**config.mk**
```make
export PLATFORM = ihp-sg13g2
export DESIGN_NAME = mp_addsub_seq
export DESIGN_NICKNAME = d
export VERILOG_FILES = /design/src/rtl/mp_addsub_seq_pkg.sv /design/src/rtl/addsub_slice.sv /design/src/rtl/mp_addsub_seq.sv
export SDC_FILE = /design/constraint.sdc
export NUM_CORES = 1
export LEC_CHECK = 0
export ABC_AREA = 1
export BUFFER_PORTS_ARGS = -buffer_cell sg13g2_buf_2
export CORE_UTILIZATION = 40
export CTS_BUF_LIST = sg13g2_buf_2
export DETAILED_ROUTE_END_ITERATION = 8
export GPL_ROUTABILITY_DRIVEN = 0
export PLACE_DENSITY = 0.62
export REMOVE_ABC_BUFFERS = 1
export SETUP_SLACK_MARGIN = 0.3
export SLEW_MARGIN = 20
export SYNTH_ARGS = -nofsm -noshare
export SYNTH_HDL_FRONTEND = slang
export SYNTH_HIERARCHICAL = 1
export SYNTH_SLANG_ARGS = --single-unit
```
**constraint.sdc**
```tcl
create_clock -name clk -period 1.97 [get_ports clk]
set_input_delay 0.2955 -clock clk [delete_from_list [all_inputs] [get_ports clk]]
set_output_delay 0.2955 -clock clk [all_outputs]
set_load 0.03 [all_outputs]
```
**src/rtl/mp_addsub_seq_pkg.sv**
```systemverilog
// Shared types and constants for the slice-serial multi-precision adder/subtractor.
package mp_addsub_seq_pkg;

  localparam int unsigned DEFAULT_N     = 8;
  localparam int unsigned DEFAULT_WORDS = 4;

  localparam logic MODE_ADD = 1'b0;
  localparam logic MODE_SUB = 1'b1;

  typedef enum logic [1:0] {
    StIdle = 2'd0,
    StRun  = 2'd1,
    StDone = 2'd2
  } state_e;

endpackage

```
**src/rtl/addsub_slice.sv**
```systemverilog
// N-bit combinational add/subtract slice; cout is carry-out (add) or borrow-out (sub).
module addsub_slice
  import mp_addsub_seq_pkg::*;
#(
  parameter int unsigned N = DEFAULT_N
) (
  input  logic [N-1:0] a,
  input  logic [N-1:0] b,
  input  logic         cin,
  input  logic         mode,
  output logic [N-1:0] r,
  output logic         cout
);

  logic [N:0] ext;

  // One extra bit: for subtraction it becomes the sign of the true slice difference.
  always_comb begin
    ext = '0;
    if (mode == MODE_ADD) begin
      ext = {1'b0, a} + {1'b0, b} + {{N{1'b0}}, cin};
    end else begin
      ext = {1'b0, a} - {1'b0, b} - {{N{1'b0}}, cin};
    end
  end

  assign r    = ext[N-1:0];
  assign cout = ext[N];

endmodule

```
**src/rtl/mp_addsub_seq.sv**
```systemverilog
// Slice-serial W-bit adder/subtractor processing one N-bit slice per cycle, LSB first.
// Optional signed overflow output enabled by defining OVF_DETECT_EN.
module mp_addsub_seq
  import mp_addsub_seq_pkg::*;
#(
  parameter int unsigned N     = DEFAULT_N,
  parameter int unsigned WORDS = DEFAULT_WORDS,
  localparam int unsigned W    = N * WORDS
) (
  input  logic         clk,
  input  logic         rst,
  input  logic         start,
  input  logic         mode,
  input  logic         cin,
  input  logic [W-1:0] a,
  input  logic [W-1:0] b,
  output logic         ready,
  output logic         busy,
  output logic         done,
  output logic [W-1:0] result,
  output logic         cout
`ifdef OVF_DETECT_EN
  ,
  output logic         ovf
`endif
);

  localparam int unsigned IdxW = (WORDS > 1) ? $clog2(WORDS) : 1;
  localparam logic [IdxW-1:0] LastIdx = IdxW'(WORDS - 1);

  state_e          state_q, state_d;
  logic [IdxW-1:0] idx_q, idx_d;
  logic            carry_q, carry_d;
  logic            mode_q, mode_d;
  logic [W-1:0]    a_q, a_d;
  logic [W-1:0]    b_q, b_d;
  logic [W-1:0]    result_q, result_d;
`ifdef OVF_DETECT_EN
  logic            ovf_q, ovf_d;
`endif

  logic [N-1:0] slice_a, slice_b, slice_r;
  logic         slice_cout;

  assign slice_a = a_q[idx_q*N +: N];
  assign slice_b = b_q[idx_q*N +: N];

  addsub_slice #(
    .N(N)
  ) u_slice (
    .a   (slice_a),
    .b   (slice_b),
    .cin (carry_q),
    .mode(mode_q),
    .r   (slice_r),
    .cout(slice_cout)
  );

  always_comb begin
    state_d  = state_q;
    idx_d    = idx_q;
    carry_d  = carry_q;
    mode_d   = mode_q;
    a_d      = a_q;
    b_d      = b_q;
    result_d = result_q;
`ifdef OVF_DETECT_EN
    ovf_d    = ovf_q;
`endif

    unique case (state_q)
      StIdle: begin
        if (start) begin
          state_d = StRun;
          a_d     = a;
          b_d     = b;
          mode_d  = mode;
          carry_d = cin;
          idx_d   = '0;
        end
      end
      StRun: begin
        result_d[idx_q*N +: N] = slice_r;
        carry_d                = slice_cout;
        idx_d                  = idx_q + IdxW'(1);
        if (idx_q == LastIdx) begin
          state_d = StDone;
          idx_d   = '0;
`ifdef OVF_DETECT_EN
          // Carry (or borrow) into the top bit is a ^ b ^ r at that bit, for add and sub alike.
          ovf_d   = slice_a[N-1] ^ slice_b[N-1] ^ slice_r[N-1] ^ slice_cout;
`endif
        end
      end
      StDone: begin
        state_d = StIdle;
      end
      default: begin
        state_d = StIdle;
      end
    endcase
  end

  always_ff @(posedge clk) begin
    if (rst) begin
      state_q  <= StIdle;
      idx_q    <= '0;
      carry_q  <= 1'b0;
      mode_q   <= MODE_ADD;
      a_q      <= '0;
      b_q      <= '0;
      result_q <= '0;
`ifdef OVF_DETECT_EN
      ovf_q    <= 1'b0;
`endif
    end else begin
      state_q  <= state_d;
      idx_q    <= idx_d;
      carry_q  <= carry_d;
      mode_q   <= mode_d;
      a_q      <= a_d;
      b_q      <= b_d;
      result_q <= result_d;
`ifdef OVF_DETECT_EN
      ovf_q    <= ovf_d;
`endif
    end
  end

  assign ready  = (state_q == StIdle);
  assign busy   = (state_q == StRun);
  assign done   = (state_q == StDone);
  assign result = result_q;
  // After the last slice the carry register holds the final carry/borrow until the next start.
  assign cout   = carry_q;
`ifdef OVF_DETECT_EN
  assign ovf    = ovf_q;
`endif

endmodule

```
After elaboration in Yosys (flattened, before gate mapping)
Cells that the tools add are included.
Word-level totals
  register bits after elaboration: 102
  bits of input ports: 69
  output and inout port bits: 36
  logic and storage cells: 37
Cells by class
  $add $sub $neg: 6
  equality and inequality tests: 5
  shift operators: 4
  mux-type cells: 10
  reduce and logical (&&, ||, !) cells: 5
Operators by type and width (number)
  $shiftx A32 B6 Y8: 2
  $neg A5 Y34: 1
  $shift A8 B34 Y32 const A: 1
  $shiftx A8 B34 Y32: 1
  $bwmux W32: 1
  $add A8 B8 Y9: 1
  $add A9 B1 Y9: 1
  $mux W9: 1
  $sub A8 B8 Y9: 1
  $sub A9 B1 Y9: 1
  $mux W2: 4
  $pmux W2 S2: 2
  $reduce_and A2 Y1: 3
  $eq A2 B2 Y1 const B: 2
  $add A2 B1 Y2 const B: 1
  $eq A2 B1 Y1 const B: 1
  $logic_not A2 Y1: 1
  $ne A2 B1 Y1 const B: 1
  $ne A2 B2 Y1 const B: 1
  $pmux W1 S2: 1
  $reduce_bool A2 Y1: 1
  $mux W1: 1

Logic depth before layout (Yosys ltp)
  depth after elaboration: 6
  mapped depth: 27
  depth with buffers taken out: 26

By module
Netlist, hierarchy kept.
By module, submodules not included
  mp_addsub_seq: instances 1, cells each 525, area an instance 8744.6 µm², seq. area each 4996.9 µm²
  addsub_slice: instances 1, cells each 127, area an instance 1150.3 µm², seq. area each 0.0 µm²

Worst setup path before layout
Ideal clock, no wire load.
  kind: register to register
  start point: register idx_q[0]
  end point: register carry_q, in the netlist cout
  library setup time: 0.120 ns
  arrival time: 1.806 ns
  required time: 1.850 ns
  path slack: 0.045 ns
  cell stages (with the launch flop): 27
  buffers on the path: 1
  clock period less this slack: 1.925 ns
  cells stage by stage: dfrbpq_1 -> nand2_1 -> inv_1 -> buf_2 -> a22oi_1 -> nand2_1 -> xor2_1 -> nand2_2 -> nand2_2 -> nand2_2 -> nand2_2 -> nand2_2 -> nand2_2 -> nand2_2 -> nand2_2 -> nand2_2 -> nand2_2 -> nand2_2 -> nand2_2 -> nand2_2 -> nand2_1 -> nor2b_1 -> nor2b_1 -> nand2_1 -> nand2_1 -> nor2_1 -> nor2b_1
On the way
  longest elaborated chain between the ends: 5
  elaborated cells between the ends (all ways): 8
  those cells by class: add/sub: 4; shift: 2; mux: 2
RTL lines
  from (decl): RTL line mp_addsub_seq.sv:32  | logic [IdxW-1:0] idx_q, idx_d;
  from (signal assigned): RTL line mp_addsub_seq.sv:118  | idx_q <= idx_d;
  $shiftx A32 B6 Y8 (*): RTL line mp_addsub_seq.sv:45  | assign slice_a = a_q[idx_q*N +: N];
  via slice_a[1]: RTL line mp_addsub_seq.sv:42  | logic [N-1:0] slice_a, slice_b, slice_r;
  $add A8 B8 Y9 or $sub A8 B8 Y9 (tied branches): RTL line addsub_slice.sv:21, addsub_slice.sv:23
  $add A9 B1 Y9 or $sub A9 B1 Y9 (tied branches): RTL line addsub_slice.sv:21, addsub_slice.sv:23
  $mux W9 (*): RTL line addsub_slice.sv:20  | if (mode == MODE_ADD) begin
  via slice_cout: RTL line mp_addsub_seq.sv:43  | logic slice_cout;
  $pmux W1 S2 (*): RTL line mp_addsub_seq.sv:71  | unique case (state_q)
  to (signal assigned): RTL line mp_addsub_seq.sv:119  | carry_q <= carry_d;
  to (decl): RTL line mp_addsub_seq.sv:33  | logic carry_q, carry_d;
The timed path passes the listed nets; every way through them passes the cells marked *.
A chain may end at the register's enable or synchronous reset.

Final worst setup path
  start point: register idx_q[1]
  end point: register idx_q[1]
On the way
  longest elaborated chain between the ends: 3
  elaborated cells between the ends (all ways): 4
  those cells by class: add/sub: 1; eq/ne: 1; mux: 2
RTL lines
  $add A2 B1 Y2 or $eq A2 B2 Y1 (tied branches): RTL line mp_addsub_seq.sv:85, mp_addsub_seq.sv:86
  $mux W2 (*): RTL line mp_addsub_seq.sv:86  | if (idx_q == LastIdx) begin
  $pmux W2 S2 (*): RTL line mp_addsub_seq.sv:71
Every way passes the cells marked *; elsewhere a longest branch is shown, timed or not.

==> impl_metrics.yaml <==
synthesis:
  synth.avg_cell_area_um2: 15.2
  synth_cell_types: 27
  ys_warn_count: 4
  syn_area_um2: 9900
  syn_inst: 652
  synthTopCellsByArea: "dfrbpq_1 (50%), nor2_1 (15%), nor3_1 (5.9%), nor3_2 (5.4%), nand2_1 (4.5%)"
  synth_seq_cells: 102
  netlist.area_leader.share: 0.505
  synth_seq_area_share: 0.505
  yosysTopAreaCell: "dfrbpq_1"
global_route:
  grtUsagemetal3: 0.125
  grt-ovfl-total: 0
  grtUsageTotal: 0.0793
  grt_util_metal4: 0.00108
  grt_pass1_vias: 5252
  grt_pass1_wl_um: 33600
  grt_max_degree: 17
  busiest_layer: "Metal2"
  antenna_found_initial: 0
  grt_use_metal2: 0.199
detailed_routing:
  wl_per_cell_um: 22.1
  dr.pass1.iters: 7
  finalWirelength_um: 21500
  antenna_violating_nets_post_route: 0
  drc: 0
  via_count: 5061
  drtIter0Drc: 309
  via_per_inst: 5.22
floorplanning:
  pin_count: 105
  coreArea_um2: 24300
  taps: 0
  fp.dieH_um: 192
  dieArea_um2: 37000
  start_util: 0.407
  die_w_um: 192
  rows: 41
job:
  maxCapViolCount: 0
pwr:
  p_per_area_nw_per_um2: 353
  power.total_w: 0.00443
  leakagePower_nw: 782
  ir_worst_vdd_v: 0.00647
worst_setup_path:
  cp_common_cell: "buf_1"
  cp_top_family: "buffers and inverters"
  critPathBufInv: 25
  reg2reg_slack_ns: -0.19
  end_kind: "flop"
  worstSetupStartpointType: "flop"
  critPathArrivalTime_ns: 2.42
  cp_slowest_cell: "dfrbpq_2"
  crit_path_max_fanout: 2
  critical_path_class: "reg -> reg"
  cpPeakStageDelay_ns: 0.21
  crit_required_ns: 2.23
timing:
  drv_fanout: 1
  setup_viol: 10
  rsz0062_at_grt: "yes"
  worstMarginPinSlew_ns: 0.271
  period_needed_ns: 2.16
  whs_ns: 0.0969
  setup_tns_ns: -0.583
  relSlewSlack: 0.892
  setup_ws_ns: -0.190
  fin_crit_sh: 1.10
  clock_skew_ns: 0.0114
  fmax_ghz: 0.463
  slew_violations: 0
  hold_violations: 0
clock_tree:
  clk_pin_slew_ns: 0.08
  cts.sinks: 102
  postCtsHoldBufs: 0
  cts_buffer_depth: 2
  cts_buffers: 17
  root_buffer: "buf_2"
  clock_latency_ns: 0.38
  cts_tree: "done"
  h-tree-depth: 4
finish:
  regArea_um2: 5000
  drive_gt1_frac: 0.257
  final_util: 0.516
  mostFrequentLayoutCells: "nor2_1 (197), buf_2 (135), tiehi (102), dfrbpq_1 (100), buf_1 (91)"
  layoutNonFillerInstCount: 970
  n_antenna_cell: 0
  areaGrowthSynthToFinish_pct: 26.9
  multiInputGateArea_um2: 4420
  n_fill_cell: 1482
  final_common_cell: "nor2_1"
  fin_nets: 1031
place:
  dp_cells: 897
  numPortBuffers: 104
  dp_hpwl_um: 16500
hold_path:
  min_path_type: "in -> reg"
outcome:
  status: "finished, violations left"
  violations: "fanout limit, setup timing"
## cell families after synthesis
kind of cell	after synthesis	synth area share
AO/OA/AOI/OAI	47	0.0491
AND/OR/NAND/NOR	428	0.374
flip-flops	102	0.505
other	1	0.000733
XOR/XNOR	10	0.0147
buffers and inverters	64	0.0570
## path summary, 6_finish.rpt
check,from,to,depth (start not counted)
max,idx_q[1],idx_q[1],28
min,a[24],a_q[24],3
max reg2reg,idx_q[1],idx_q[1],28
min reg2reg,b_q[5],b_q[5],2
## synth_stat cells, drive strengths merged
library cell  count
xor2              2
nand3            18
dfrbpq          102
o21ai             9
a22oi            23
nand4             5
inv              33
nor2b             8
a21o              2
tiehi             1
nand2b            1
nor2            219
buf              31
nand2            80
xnor2             8
a21oi            13
nor3             97
## power breakdown
part           internal [W]  total (W)  switching [W]
Combinational      0.000326   0.000814       0.000488
Clock              0.000185   0.000638       0.000453
Sequential          0.00293    0.00298      0.0000521
Total               0.00344    0.00443       0.000993
## worst reg2reg max path, delay by kind of cell (launching register included)
family                 cells  stage delay, ns
flip-flops                 1            0.21
AND/OR/NAND/NOR            3            0.17
buffers and inverters     25            1.67
## routing by layer
metal	wire length [um]	up-vias
Metal3	9310	134
Metal1	-	2724
Metal4	936	0
Metal5	0	-
Metal2	11200	2203
## what timing repair did
action / in CTS / in global routing
endpoints found under the setup margin: 29 / 30
gates resized for setup: 30 / 16
pin swaps: 28 / 12
setup buffers: 39 / 7
## layout make-up
| cell class | instances | area share |
|---|---|---|
| tie cells | 102 | 0.0590 |
| flip-flops and latches | 102 | 0.398 |
| clock buffers | 17 | 0.0123 |
| repair buffers | 221 | 0.157 |
| multi-input cells | 485 | 0.352 |
| inverters | 33 | 0.0169 |
| clock inverters | 10 | 0.00434 |
## flip-flops by register name, indices dropped and copies added, names as in the netlist
signal and cells:
a_q 32, result 32, idx_q 2, cout 1
b_q 32, state_q 2, mode_q 1
## through the flow
step | setup slack, ns | cell area, um^2
global placement | 0.0142 | 11800
detailed placement | -0.0335 | 11800
floorplan | 0.0573 | 10300
global route | -0.333 | 12600
finish | -0.190 | 12600
CTS | 0.0419 | 12400
Power figures use the tool's default switching activity.
